`config.mk`:
```
export PLATFORM = asap7
export DESIGN_NAME = seven_segment_display_ctrl
export DESIGN_NICKNAME = d
export VERILOG_FILES = /design/src/rtl/seven_segment_display_ctrl.sv
export SDC_FILE = /design/constraint.sdc
export NUM_CORES = 1
export LEC_CHECK = 0
export ABC_AREA = 1
export ABC_CLOCK_PERIOD_IN_PS = 550
export BUFFER_PORTS_ARGS = -buffer_cell BUFx3_ASAP7_75t_R
export CAP_MARGIN = 20
export CORE_ASPECT_RATIO = 0.9
export CORE_MARGIN = 2
export CORE_UTILIZATION = 51
export CORNER = BC
export CTS_CLUSTER_SIZE = 12
export DETAILED_ROUTE_END_ITERATION = 8
export PLACE_DENSITY_LB_ADDON = 0.15
export SYNTH_ARGS = -nofsm -noshare
export SYNTH_HDL_FRONTEND = slang
export SYNTH_SLANG_ARGS = --single-unit
export TNS_END_PERCENT = 1
```
`constraint.sdc`:
```
# times in ps, capacitances in fF
create_clock -name clock -period 550 [get_ports clock]
set_input_delay 110 -clock clock [delete_from_list [all_inputs] [get_ports clock]]
set_output_delay 110 -clock clock [all_outputs]
set_load 1 [all_outputs]
```
`src/rtl/seven_segment_display_ctrl.sv`:
```
// Multi-digit seven-segment display controller: captures a binary value on load
// and renders it in hex, or in decimal through a sequential double-dabble converter.
module seven_segment_display_ctrl #(
  parameter int DATA_W = 32,
  parameter int DIGITS = 6
) (
  input  logic                  clock,
  input  logic                  resetn,
  input  logic [DATA_W-1:0]     value,
  input  logic                  load,
  input  logic                  hex_mode,
  input  logic                  blank_lz,
  output logic                  busy,
  output logic                  done,
  output logic                  ovf,
  output logic [7*DIGITS-1:0]   hex_out
);

  localparam int BCD_W = 4 * DIGITS;
  localparam int EXT_W = (BCD_W > DATA_W) ? BCD_W : DATA_W;
  localparam int CNT_W = $clog2(DATA_W + 1);

  localparam logic [6:0] SEG_BLANK = 7'b0000000;
  localparam logic [6:0] SEG_DASH  = 7'b0000001;

  typedef enum logic [1:0] {IDLE, SHIFT, RENDER} state_t;

  state_t             state;
  state_t             next_state;
  logic [DATA_W-1:0]  value_reg;
  logic [DATA_W-1:0]  shift_reg;
  logic [BCD_W-1:0]   bcd;
  logic [BCD_W-1:0]   bcd_corr;
  logic [CNT_W-1:0]   bit_cnt;
  logic               ovf_flag;
  logic               hex_mode_reg;
  logic               blank_lz_reg;
  logic [EXT_W-1:0]   value_ext;
  logic [3:0]         nib [DIGITS];
  logic               seen_nonzero;
  logic               render_ovf;
  logic [7*DIGITS-1:0] render_hex;
  logic [6:0]         seg;

  function automatic logic [6:0] seg_decode(input logic [3:0] n);
    logic [6:0] s;
    case (n)
      4'h0: s = 7'b1111110;
      4'h1: s = 7'b0110000;
      4'h2: s = 7'b1101101;
      4'h3: s = 7'b1111001;
      4'h4: s = 7'b0110011;
      4'h5: s = 7'b1011011;
      4'h6: s = 7'b1011111;
      4'h7: s = 7'b1110000;
      4'h8: s = 7'b1111111;
      4'h9: s = 7'b1111011;
      4'hA: s = 7'b1110111;
      4'hB: s = 7'b0011111;
      4'hC: s = 7'b1001110;
      4'hD: s = 7'b0111101;
      4'hE: s = 7'b1001111;
      default: s = 7'b1000111;
    endcase
    return s;
  endfunction

  assign busy = (state != IDLE);

  always_ff @(posedge clock or negedge resetn) begin
    if (!resetn) state <= IDLE;
    else         state <= next_state;
  end

  always_comb begin
    next_state = state;
    case (state)
      IDLE:    if (load) next_state = hex_mode ? RENDER : SHIFT;
      SHIFT:   if (bit_cnt == CNT_W'(DATA_W - 1)) next_state = RENDER;
      RENDER:  next_state = IDLE;
      default: next_state = IDLE;
    endcase
  end

  // Double-dabble correction step: every BCD digit >= 5 gets +3 before the shift.
  always_comb begin
    bcd_corr = bcd;
    for (int i = 0; i < DIGITS; i++) begin
      if (bcd[4*i +: 4] >= 4'd5) bcd_corr[4*i +: 4] = bcd[4*i +: 4] + 4'd3;
    end
  end

  always_comb begin
    value_ext    = EXT_W'(value_reg);
    render_ovf   = 1'b0;
    seen_nonzero = 1'b0;
    render_hex   = '0;
    seg          = SEG_BLANK;
    nib          = '{default: '0};
    for (int i = 0; i < DIGITS; i++) begin
      nib[i] = hex_mode_reg ? value_ext[4*i +: 4] : bcd[4*i +: 4];
    end
    if (hex_mode_reg) begin
      for (int b = 0; b < EXT_W; b++) begin
        if (b >= BCD_W) render_ovf = render_ovf | value_ext[b];
      end
    end else begin
      render_ovf = ovf_flag;
    end
    // Walk from the top digit down so blanking stops at the first nonzero nibble.
    for (int i = DIGITS - 1; i >= 0; i--) begin
      if (nib[i] != 4'd0) seen_nonzero = 1'b1;
      if (render_ovf)                              seg = SEG_DASH;
      else if (blank_lz_reg && !seen_nonzero && i != 0) seg = SEG_BLANK;
      else                                         seg = seg_decode(nib[i]);
      render_hex[7*i +: 7] = seg;
    end
  end

  always_ff @(posedge clock or negedge resetn) begin
    if (!resetn) begin
      value_reg    <= '0;
      shift_reg    <= '0;
      bcd          <= '0;
      bit_cnt      <= '0;
      ovf_flag     <= 1'b0;
      hex_mode_reg <= 1'b0;
      blank_lz_reg <= 1'b0;
      hex_out      <= '0;
      ovf          <= 1'b0;
      done         <= 1'b0;
    end else begin
      done <= 1'b0;
      case (state)
        IDLE: begin
          if (load) begin
            value_reg    <= value;
            shift_reg    <= value;
            hex_mode_reg <= hex_mode;
            blank_lz_reg <= blank_lz;
            bcd          <= '0;
            bit_cnt      <= '0;
            ovf_flag     <= 1'b0;
          end
        end
        SHIFT: begin
          bcd       <= {bcd_corr[BCD_W-2:0], shift_reg[DATA_W-1]};
          shift_reg <= {shift_reg[DATA_W-2:0], 1'b0};
          ovf_flag  <= ovf_flag | bcd_corr[BCD_W-1];
          bit_cnt   <= bit_cnt + CNT_W'(1);
        end
        RENDER: begin
          hex_out <= render_hex;
          ovf     <= render_ovf;
          done    <= 1'b1;
        end
        default: ;
      endcase
    end
  end

endmodule

```
==> Word-level counts from Yosys, hierarchy flattened <==
Memories as Yosys holds them, arrays and structs flattened.
Cells that the tools add are included.
{ "word_totals": {"register_bits": 143, "rom_bits": 672, "input_bits": 37, "word_cells": 106, "n_memories": 6} }
{ "mem_list": {"columns": ["name", "words", "width", "read_ports", "rd_clocked_by_memory_dff", "write_ports", "line", "text"], "rows": [
  ["(no name shown)", 16, 7, 1, 0, 0, "47", "case (n)"],
  ["(no name shown)", 16, 7, 1, 0, 0, "47", null],
  ["(no name shown)", 16, 7, 1, 0, 0, "47", null],
  ["(no name shown)", 16, 7, 1, 0, 0, "47", null],
  ["(no name shown)", 16, 7, 1, 0, 0, "47", null],
  ["(no name shown)", 16, 7, 1, 0, 0, "47", null]
]} }
{ "op_classes": {"n_addsub": 7, "magnitude_cmp": 6, "eq_ne": 5, "mux": 42, "bitwise": 8, "reduce_logical": 21} }
{ "ops": {"columns": ["cell", "n"], "rows": [
  ["7-bit 2-to-1 mux", 11],
  ["32-bit case mux with 2 select lines", 1],
  ["4-bit 2-to-1 mux", 12],
  ["24-bit case mux with 2 select lines", 1],
  ["32-bit 2-to-1 mux", 1],
  ["4-bit by 2-bit adder with 4-bit output, second input constant", 6],
  ["4-bit by 3-bit >= comparator with 1-bit output, second input constant", 6],
  ["24-bit 2-to-1 mux", 1],
  ["4-bit nonzero test", 5],
  ["6-bit case mux with 2 select lines", 1],
  ["1-bit 2-to-1 mux", 8],
  ["1-bit OR", 8],
  ["6-bit by 1-bit adder with 6-bit output, second input constant", 1],
  ["6-bit by 5-bit equality test with 1-bit output, second input constant", 1],
  ["2-bit 2-to-1 mux", 3],
  ["6-bit 2-to-1 mux", 1],
  ["2-bit AND reduction", 3],
  ["1-bit logical AND", 5],
  ["1-bit zero test", 5],
  ["2-bit inequality test, second input constant", 2],
  ["2-bit case mux with 2 select lines", 1],
  ["2-bit nonzero test", 2],
  ["2-bit by 1-bit equality test with 1-bit output, second input constant", 1],
  ["2-bit equality test, second input constant", 1],
  ["other kinds (2)", 2]
]} }

==> Logic depth before layout (Yosys ltp) <==
Gate-level depths: netlist of the first run.
{ "logic_depth": {"depth_word": 11, "ltp_mapped": 10, "mapped_depth_nobuf": 9} }

==> Worst setup path before layout of the first run <==
OpenSTA, ideal clock, no wires.
{ "synth_timing": {"path_kind": "register to register", "start": "register hex_mode_reg", "end": "register hex_out[19]", "arrival_ps": 214.8, "required_ps": 534.7, "path_slack_ps": 319.9, "stages_incl_launch_ff": 10, "cell_sequence": "DFFASRHQNx1 > BUFx12f > BUFx6f > NAND2x1 > OAI21x1 > NAND2x2 > NOR3x2 > AOI21x1 > NOR2x2 > OAI21x1"} }
{ "synth_via": {"elab_chain_cells": 10} }
{ "synth_rtl": {"columns": ["element", "line", "text"], "rows": [
  ["from (decl)", "36", "logic hex_mode_reg;"],
  ["from (signal assigned)", "139", "hex_mode_reg <= hex_mode;"],
  ["4-bit 2-to-1 mux", "101", "nib[i] = hex_mode_reg ? value_ext[4*i +: 4] : bcd[4*i +: 4];"],
  ["4-bit nonzero test", "112", "if (nib[i] != 4'd0) seen_nonzero = 1'b1;"],
  ["1-bit 2-to-1 mux (4 in series)", "112", null],
  ["1-bit zero test", "114", "else if (blank_lz_reg && !seen_nonzero && i != 0) seg = SEG_BLANK;"],
  ["1-bit logical AND", "114", null],
  ["7-bit 2-to-1 mux", "114", null],
  ["7-bit 2-to-1 mux (*)", "113", "if (render_ovf) seg = SEG_DASH;"],
  ["to (signal assigned)", "153", "hex_out <= render_hex;"],
  ["to (decl)", "16", "output logic [7*DIGITS-1:0] hex_out"]
]} }
Every way passes the cells marked *; elsewhere a longest branch is shown, timed or not.
A chain may end at the register's enable or synchronous reset.

==> Worst setup path in the final report of the first run <==
{ "layout_timing": {"start": "register state[1]", "end": "register shift_reg[21]"} }
{ "layout_via": {"elab_chain_cells": 3} }
{ "layout_rtl": {"columns": ["element", "line", "text"], "rows": [
  ["from (decl)", "28", "state_t state;"],
  ["from (signal assigned)", "72", "else state <= next_state;"],
  ["2-bit by 1-bit equality test with 1-bit output / 2-bit zero test (equally long branches)", "134", "case (state)"],
  ["2-bit nonzero test (no line) / 2-bit inequality test (equally long branches)", null, null],
  ["2-bit AND reduction (no line)", null, null],
  ["to (signal assigned)", "138", "shift_reg <= value;"],
  ["to (signal assigned)", "148", "shift_reg <= {shift_reg[DATA_W-2:0], 1'b0};"],
  ["to (decl)", "31", "logic [DATA_W-1:0] shift_reg;"]
]} }
Several ways; a longest one is shown, not always the timed one.

==> qor.yml, run 1 <==
dpl.cell_count: 1210
dr.max_layer_used: "M5"
run_status: "finished clean"
dp_hpwl_um: 1640
p_sw_mw: 1.08
synth_top_area_share_pct: 44.0
ys_ff_latch: 143
initial_core_util_pct: 51.9
cts_tree: "built"
path_clk_slew_ps: 13
synth_ff_type: "DFFASRHQNx1"
fin_cells: 1243
cp_max_fo: 65
routedWlPerCell_um: 1.84
antenna_left: 0
htreeDepth: 4
pwr-share-clk_pct: 16.7
fin_setup_tns_ps: 0
critPathCaptureType: "register"
cp_num_buf_inv: 3
cpMaxStageDelayCell: "NOR2x1"
min_path_type: "reg -> reg"
max_slew.worst_pin.slew_ps: 250
dieArea_um2: 382
maxCapViolCount: 0
path_cells: "INVx1 > NOR2x1 > INVx2 > BUFx3 > NOR2x1 > AO21x1 > AO21x1"
combPwrFrac_pct: 52.9
yosysWarnings: 1
power.static_leakage_nw: 67.0
fin_crit_sh_pct: 67.6
cts_made_buffers: 17
portBuffers: 81
timing.clock.skew_ps: 4.04
seq_power_share_pct: 30.4
syn_to_final_growth_pct: 15.4
required_ps: 607
diodes: 0
synth_cell_types: 33
peakVddDrop_uv: 6050
slew_headroom_pct: 21.9
r2r_slack_ps: 178
post-synth-top-count-cell: "AO21x1"
route.detailed.drc: 0
drt_wl_total_um: 2280
synthArstFlopShare_pct: 100
die_w_um: 20.4
critPathLaunchType: "register"
rsz0062_at_grt: "no"
final_util_pct: 59.8
fin_crit_ps: 372
p_int_mw: 1.43
synth.area.top_cells: "DFFASRHQNx1 (44%), AO21x1 (11%), NOR2x1 (9.8%)"
num_vias: 8356
cts_setup_buffers: 0
vias_per_cell: 6.72
fmax_mhz: 2690
largest_reg_flops: 42
overflow: 0
io_pins: 82
switching_share_pct: 43.1
insertion_delay_ps: 63
cts_buffer_depth: 2
grt_pass1_wl_um: 3700
wl_m2_um: 1010
rows: 54
critPathTopFamily: "buffers and inverters"
ctsHoldBuffers: 0
cpPeakStageDelay_ps: 73
dr_wl_m4_um: 220
fin_nets: 1159
syn_avg_cell_area_um2: 0.134
grt_pass1_vias: 7376
hold_slack_ps: 38.9
path_class: "reg -> reg"
yosys.area.top_type: "DFFASRHQNx1"
arrival_ps: 429
cts-root-buf: "BUFx4"
cts.sinks: 143
place.gp.congestion: 0.546
layout-drive-gt1-share_pct: 17.0
synthTopCellsByCount: "AO21x1 (156), DFFASRHQNx1 (143), NOR2x1 (138)"
power.density_mw_per_mm2: 17600
nFillCells: 1301
wl_m3_um: 992
synth_cells: 917
synth.yosys.seq_area_share_pct: 44.0
die-height_um: 18.8
slew_violations: 0
drtIter0Drc: 292
grt_max_degree: 107
firstDrtPassIters: 4
fp.coreArea_um2: 238
syn-cell-area_um2: 123
cts_resized: 0
final_hold_viol_count: 0
setup_viol: 0
grtUsageTotal_pct: 7.33
## per-layer routing
metal	global-route usage, %	up-vias
M7	0	-
M6	0	0
M2	19.5	4607
M5	1.72	0
M4	2.30	55
M1	-	3275
M3	12.7	419
## cell type report
type / count / area (um2) / share of cell area, %
clock inverter: 9 / 0.816 / 0.574
tap: 108 / 3.15 / 2.21
multi-input combinational: 593 / 59.2 / 41.6
clock buffer: 23 / 4.71 / 3.31
inverter: 137 / 6.04 / 4.24
timing repair buffer: 87 / 7.90 / 5.55
tie: 143 / 6.25 / 4.40
sequential: 143 / 54.2 / 38.1
## final timing paths
| check | from | end | cells after the start |
|---|---|---|---|
| min in group asynchronous | resetn | hex_out[2]$_DFFE_PN0P_ | 1 |
| min | hex_out[37]$_DFFE_PN0P_ | hex_out[37]$_DFFE_PN0P_ | 1 |
| max in group asynchronous | resetn | value_ext[16]$_DFFE_PN0P_ | 2 |
| max reg2reg | state[1]$_DFFE_PN0P_ | shift_reg[21]$_DFFE_PN0P_ | 7 |
| min reg2reg | hex_out[37]$_DFFE_PN0P_ | hex_out[37]$_DFFE_PN0P_ | 1 |
| max | state[1]$_DFFE_PN0P_ | shift_reg[21]$_DFFE_PN0P_ | 7 |
## power by group through the flow
| stage | sequential (mW) | combinational [mW] | clock [mW] |
|---|---|---|---|
| floorplan | 0.732 | 1.19 | 0 |
| global placement | 0.770 | 1.32 | 0 |
| detailed placement | 0.769 | 1.33 | 0 |
| CTS | 0.763 | 1.33 | 0.423 |
| global route | 0.774 | 1.40 | 0.436 |
| finish | 0.763 | 1.33 | 0.419 |
## worst reg2reg max path: cells and delay by family (launching register included)
kind / cells / stage delay (ps)
buffers and inverters: 3 / 141
and+or+nand+nor: 2 / 120
DFF: 1 / 72
AOI/OAI and AO/OA: 2 / 35
## logic make-up after synthesis
kind of cell              after synthesis  synth area share (%)
AOI/OAI and AO/OA                     304                  26.0
and+or+nand+nor                       280                  20.9
buffers and inverters                 180                  8.02
xor gates and xnor gates                9                  1.17
DFF                                   143                  44.0
other                                   1                0.0355
## layout by cell type, fill, tap and decap left out, types with 2 or more instances in the layout
cell type    count
NOR2x1         138
OA21x2          20
BUFx10          16
DFFASRHQNx1    143
INVx1          134
XOR2x2           7
BUFx12           5
BUFx3           85
AO22x1          18
OR2x2            7
AOI22x1          7
AO21x1         156
NAND2x2          6
AND2x2          22
AOI211x1         6
INVx2            3
NAND3x1          5
TIEHIx1        143
OAI21x1         43
INVx5            4
INVx3            2
INVx4            3
NOR2x2           4
AO32x1          26
OAI22x1         17
OR3x1            6
NAND2x1         83
AND3x1           5
AOI21x1          9
XNOR2x2          2
## stage by stage
step           power [mW]  instance area (um2)  setup WS, ps
5_1_grt              2.61                  142           164
2_1_floorplan        1.92                  130           320
6_report             2.51                  142           178
4_1_cts              2.52                  142           188
3_3_place_gp         2.09                  136           193
3_5_place_dp         2.10                  136           190
Note: power is estimated with default switching activity, not from simulation.
==> inputs of run 2 (changes only) <==
- ABC_AREA: 1 -> 0
- ABC_CLOCK_PERIOD_IN_PS: 550 -> 380
- clock period: 550 -> 380 ps (I/O delays scaled with it)
==> qor.yml, run 2 <==
run_status: "finished clean"  # unchanged
cpMaxStageDelayCell: "DFFASRHQNx1"  # was NOR2x1
rsz0062_at_grt: "no"  # unchanged
cts_tree: "built"  # unchanged
path_depth: 6  # was 7
cts-root-buf: "BUFx4"  # unchanged
synth_cells: 863  # was 917
cts_setup_buffers: 0  # unchanged
fin_setup_tns_ps: 0  # unchanged
multi_input_area_um2: 58.2  # was 59.2 um2
synthArstFlopShare_pct: 100  # unchanged
yosysWarnings: 1  # unchanged
synthTopCellsByCount: "DFFASRHQNx1 (143), AO21x1 (111), NAND2x1 (74)"  # was AO21x1 (156), DFFASRHQNx1 (143), NOR2x1 (138)
slew_headroom_pct: 47.2  # was 21.9%
initial_core_util_pct: 52.6  # was 51.9%
fin_crit_sh_pct: 74.1  # was 67.6%
fmax_mhz: 3550  # was 2690 MHz
area.sequential_um2: 54.2  # unchanged
post-synth-top-count-cell: "DFFASRHQNx1"  # was AO21x1
path_class: "reg -> reg"  # unchanged
rows: 53  # was 54
fin_nets: 1075  # was 1,159
path_clk_slew_ps: 15  # was 13 ps
place.gp.congestion: 0.547  # was 0.546
grt_pass1_vias: 7518  # was 7,376
overflow: 0  # unchanged
setup_viol: 0  # unchanged
critPathLaunchType: "register"  # unchanged
final_hold_viol_count: 0  # unchanged
drt_wl_total_um: 2480  # was 2280 um
die-height_um: 18.7  # was 18.8 um
timing.clock.skew_ps: 5.95  # was 4.04 ps
route.detailed.drc: 0  # unchanged
peakVddDrop_uv: 9480  # was 6050 uV
drtIter0Drc: 277  # was 292
syn_avg_cell_area_um2: 0.141  # was 0.134 um2
cp_num_buf_inv: 2  # was 3
critPathTopFamily: "buffers and inverters"  # unchanged
synth.yosys.seq_area_share_pct: 44.5  # was 44.0%
syn-cell-area_um2: 122  # was 123 um2
power.density_mw_per_mm2: 28100  # was 17,600 mW/mm2
vias_per_cell: 7.46  # was 6.72
layout-drive-gt1-share_pct: 24.0  # was 17.0%
required_ps: 428  # was 607 ps
portBuffers: 81  # unchanged
r2r_slack_ps: 98  # was 178 ps
routedWlPerCell_um: 2.14  # was 1.84 um
min_path_type: "in -> async"  # was reg -> reg
dp_hpwl_um: 1760  # was 1640 um
synth_top_area_share_pct: 44.5  # was 44.0%
fin_crit_ps: 282  # was 372 ps
dieArea_um2: 379  # was 382 um2
cts_resized: 0  # unchanged
syn_to_final_growth_pct: 14.8  # was 15.4%
synth_cell_types: 37  # was 33
max_slew.worst_pin.slew_ps: 169  # was 250 ps
cts_made_buffers: 17  # unchanged
io_pins: 82  # unchanged
grtUsageTotal_pct: 7.92  # was 7.33%
power.static_leakage_nw: 66.1  # was 67.0 nW
power.total_mw: 3.93  # was 2.51 mW
cp_max_fo: 69  # was 65
synth_ff_type: "DFFASRHQNx1"  # unchanged
r2r_cells: 6  # was 7
synth.area.top_cells: "DFFASRHQNx1 (44%), AO21x1 (8.0%), NAND2x1 (5.3%)"  # was DFFASRHQNx1 (44%), AO21x1 (11%), NOR2x1 (9.8%)
slew_violations: 0  # unchanged
path_cells: "INVx1 > NAND2x2 > BUFx6f > NAND2x1 > OA211x2 > AOI21x1"  # was INVx1 > NOR2x1 > INVx2 > BUFx3 > NOR2x1 > AO21x1 > AO21x1
cts.sinks: 143  # unchanged
diodes: 0  # unchanged
ys_ff_latch: 143  # unchanged
fp.coreArea_um2: 232  # was 238 um2
insertion_delay_ps: 65  # was 63 ps
grt_pass1_wl_um: 3940  # was 3700 um
nFillCells: 1257  # was 1,301
final_cell_mix: "DFFASRHQNx1 (143), TIEHIx1 (143), AO21x1 (111)"  # was AO21x1 (156), DFFASRHQNx1 (143), TIEHIx1 (143)
die_w_um: 20.3  # was 20.4 um
cts_buffer_depth: 2  # unchanged
htreeDepth: 4  # unchanged
antenna_left: 0  # unchanged
critPathCaptureType: "register"  # unchanged
firstDrtPassIters: 4  # unchanged
hold_slack_ps: 13.1  # was 38.9 ps
largest_reg_flops: 42  # unchanged
ctsHoldBuffers: 0  # unchanged
yosys.area.top_type: "DFFASRHQNx1"  # unchanged
num_vias: 8627  # was 8,356
arrival_ps: 330  # was 429 ps
grt_max_degree: 70  # was 107
maxCapViolCount: 0  # unchanged
cpPeakStageDelay_ps: 61  # was 73 ps
==> run 2: report_power, final <==
| part | total [mW] | switching, mW | internal, mW |
|---|---|---|---|
| Sequential | 1.17 | 0.267 | 0.904 |
| Clock | 0.585 | 0.284 | 0.300 |
| Combinational | 2.17 | 1.14 | 1.03 |
| Total | 3.93 | 1.69 | 2.24 |
==> run 2: worst paths after layout <==
kind | to | from
max reg2reg | shift_reg[23]$_DFFE_PN0P_ | state[0]$_DFFE_PN0P_
max in group asynchronous | hex_out[41]$_DFFE_PN0P_ | resetn
min reg2reg | shift_reg[5]$_DFFE_PN0P_ | shift_reg[5]$_DFFE_PN0P_
min in group clock | value_ext[27]$_DFFE_PN0P_ | value[27]
max | shift_reg[23]$_DFFE_PN0P_ | state[0]$_DFFE_PN0P_
min | value_ext[27]$_DFFE_PN0P_ | resetn
==> run 2: cell type report <==
cell class | count | area share [%]
multi-input combinational | 569 | 41.6
tap | 106 | 2.21
tie | 143 | 4.47
clock buffer | 18 | 2.57
sequential | 143 | 38.7
inverter | 75 | 2.38
timing repair buffer | 89 | 5.77
clock inverter | 14 | 2.22
==> run 2: cell families (layout without fill, tap and decap cells) <==
| kind of cell | after synthesis | in the layout | share of synthesized area [%] |
|---|---|---|---|
| flops | 143 | 143 | 44.5 |
| simple gates | 238 | 238 | 17.6 |
| buf+inv | 150 | 196 | 7.75 |
| fa+ha+maj | 5 | 5 | 0.538 |
| other cells | 1 | 143 | 0.0359 |
| xor+xnor | 12 | 12 | 1.58 |
| compound gates | 314 | 314 | 28.0 |
==> run 2: metal layers <==
metal / wire, um / vias to the layer above / track usage (%) / part of all wire [%]
M1: - / 3211 / - / -
M2: 1000 / 4861 / 19.6 / 40
M3: 1180 / 500 / 15.0 / 48
M4: 240 / 53 / 2.54 / 9.7
M5: 53 / 2 / 1.74 / 2.1
M6: 0 / 0 / 0 / 0
M7: 0 / - / 0 / 0
==> run 2: stage by stage <==
| stage | util (%) | instance area, um2 | setup WS [ps] | std cells |
|---|---|---|---|---|
| after global placement | 57.5 | 133 | 116 | 1125 |
| after global routing | 60.4 | 140 | 93.0 | 1157 |
| final | 60.4 | 140 | 98.3 | 1157 |
| after floorplan | - | 128 | 159 | 1005 |
| after detailed placement | 57.5 | 133 | 109 | 1125 |
| after CTS | 60.4 | 140 | 106 | 1157 |
==> inputs of run 3 (changes only) <==
- ABC_CLOCK_PERIOD_IN_PS: 380 -> 250
- clock period: 380 -> 250 ps (I/O delays scaled with it)
==> qor.yml, run 3 (synthesis gave the netlist of run 2 again) <==
hold_slack_ps: 2.07  # was 13.1 ps
layout-drive-gt1-share_pct: 28.1  # was 24.0%
grt_max_degree: 36  # was 70
path_clk_slew_ps: 13  # was 15 ps
critPathCaptureType: "register"  # unchanged
overflow: 0  # unchanged
place.gp.congestion: 0.550  # was 0.547
fin_nets: 1136  # was 1,075
rows: 53  # unchanged
power.density_mw_per_mm2: 42000  # was 28,100 mW/mm2
dr_wl_m4_um: 252  # was 240 um
cp_max_fo: 33  # was 69
portBuffers: 81  # unchanged
ctsHoldBuffers: 26  # was 0
seq_power_share_pct: 28.9  # was 29.8%
fmax_mhz: 4310  # was 3550 MHz
final_cell_mix: "DFFASRHQNx1 (143), TIEHIx1 (143), AO21x1 (111)"  # unchanged
slew_headroom_pct: 71.0  # was 47.2%
switching_share_pct: 42.4  # was 43.1%
cts_setup_buffers: 0  # unchanged
final_hold_viol_count: 0  # unchanged
fin_crit_sh_pct: 92.9  # was 74.1%
fin_setup_tns_ps: 0  # unchanged
cts-root-buf: "BUFx4"  # unchanged
max_slew.worst_pin.slew_ps: 92.8  # was 169 ps
path_class: "reg -> reg"  # unchanged
routedWlPerCell_um: 2.06  # was 2.14 um
fin_crit_ps: 232  # was 282 ps
wl_m3_um: 1230  # was 1180 um
grt_pass1_vias: 7866  # was 7,518
wl_m2_um: 969  # was 1000 um
htreeDepth: 4  # unchanged
combPwrFrac_pct: 57.3  # was 55.3%
dp_hpwl_um: 1820  # was 1760 um
cts_resized: 0  # unchanged
required_ps: 298  # was 428 ps
syn_to_final_growth_pct: 17.8  # was 14.8%
cts_buffer_depth: 2  # unchanged
slew_violations: 0  # unchanged
cts.sinks: 143  # unchanged
timing.clock.skew_ps: 4.56  # was 5.95 ps
setup_viol: 0  # unchanged
maxCapViolCount: 0  # unchanged
drtIter0Drc: 354  # was 277
power.total_mw: 6.03  # was 3.93 mW
critPathLaunchType: "register"  # unchanged
rsz0062_at_grt: "no"  # unchanged
dr.max_layer_used: "M5"
antenna_left: 0  # unchanged
initial_core_util_pct: 52.6  # unchanged
vias_per_cell: 7.24  # was 7.46
peakVddDrop_uv: 15800  # was 9480 uV
run_status: "finished clean"  # unchanged
largest_reg_flops: 42  # unchanged
p_sw_mw: 2.56  # was 1.69 mW
firstDrtPassIters: 6  # was 4
drt_wl_total_um: 2510  # was 2480 um
cts_made_buffers: 17  # unchanged
min_path_type: "in -> reg"  # was in -> async
cts_tree: "built"  # unchanged
io_pins: 82  # unchanged
diodes: 0  # unchanged
stdcell_area_um2: 144  # was 140 um2
die-height_um: 18.7  # unchanged
die_w_um: 20.3  # unchanged
dieArea_um2: 379  # unchanged
route.detailed.drc: 0  # unchanged
arrival_ps: 280  # was 330 ps
place_area_um2: 136  # was 133 um2
pwr-share-clk_pct: 13.8  # was 14.9%
grt_pass1_wl_um: 3980  # was 3940 um
p_int_mw: 3.47  # was 2.24 mW
num_vias: 8808  # was 8,627
fp.coreArea_um2: 232  # unchanged
insertion_delay_ps: 63  # was 65 ps
grtUsageTotal_pct: 7.95  # was 7.92%
power.static_leakage_nw: 70.2  # was 66.1 nW
==> run 3: cell types whose count changed in the layout (fill, tap and decap cells not counted), sizes merged <==
| cell | change |
|---|---|
| BUF | +62 |
| CKINVDC | -5 |
| INV | +3 |
==> run 3: layout make-up <==
cell class	instances	area (um2)
tap	106	3.09
clock inverter	12	1.62
multi-input combinational	569	58.2
fill	1284	88.3
tie	143	6.25
sequential	143	54.2
clock buffer	19	3.67
timing repair buffer	150	13.1
inverter	75	3.32
==> run 3: power groups by stage <==
stage / Clock (mW) / Combinational [mW] / Sequential [mW]
floorplan: 0 / 3.09 / 1.66
global placement: 0 / 3.42 / 1.75
finish: 0.834 / 3.46 / 1.74
detailed placement: 0 / 3.45 / 1.76
CTS: 0.842 / 3.46 / 1.74
global route: 0.870 / 3.62 / 1.77
==> run 3: worst max-delay path, stage by stage, from the launching register on <==
cell and delay (ps):
DFFASRHQNx1 48, BUFx6f 27, AND2x4 21, AO21x1 17, OA211x2 37, NAND2x2 16
OA21x2 24, AO32x2 23
==> run 3: final timing paths <==
kind	slack, ps	end	from	cells after the start
worst max-delay path	18	hex_out[20]$_DFFE_PN0P_	hex_mode_reg$_DFFE_PN0P_	7
worst max register to register	18	hex_out[20]$_DFFE_PN0P_	hex_mode_reg$_DFFE_PN0P_	7
worst min register to register	39	shift_reg[0]$_DFFE_PN0P_	shift_reg[0]$_DFFE_PN0P_	1
min in group asynchronous	2	shift_reg[27]$_DFFE_PN0P_	resetn	2
max in group asynchronous	164	hex_out[1]$_DFFE_PN0P_	resetn	3
worst min-delay path	2	value_ext[4]$_DFFE_PN0P_	value[4]	2
==> run 3: metal layers <==
metal	GRT usage, %	up-vias
M1	-	3332
M2	19.1	4903
M3	15.7	521
M4	2.27	52
M5	1.74	0
M6	0	0
M7	0	-
==> run 3: per-stage QoR <==
stage	worst slack, ps	utilization [%]	std cells
after floorplan	28.7	-	1005
after global placement	22.8	58.6	1154
after detailed placement	21.6	58.6	1154
after CTS	19.6	61.7	1211
after global routing	10.3	61.9	1217
final	17.8	61.9	1217
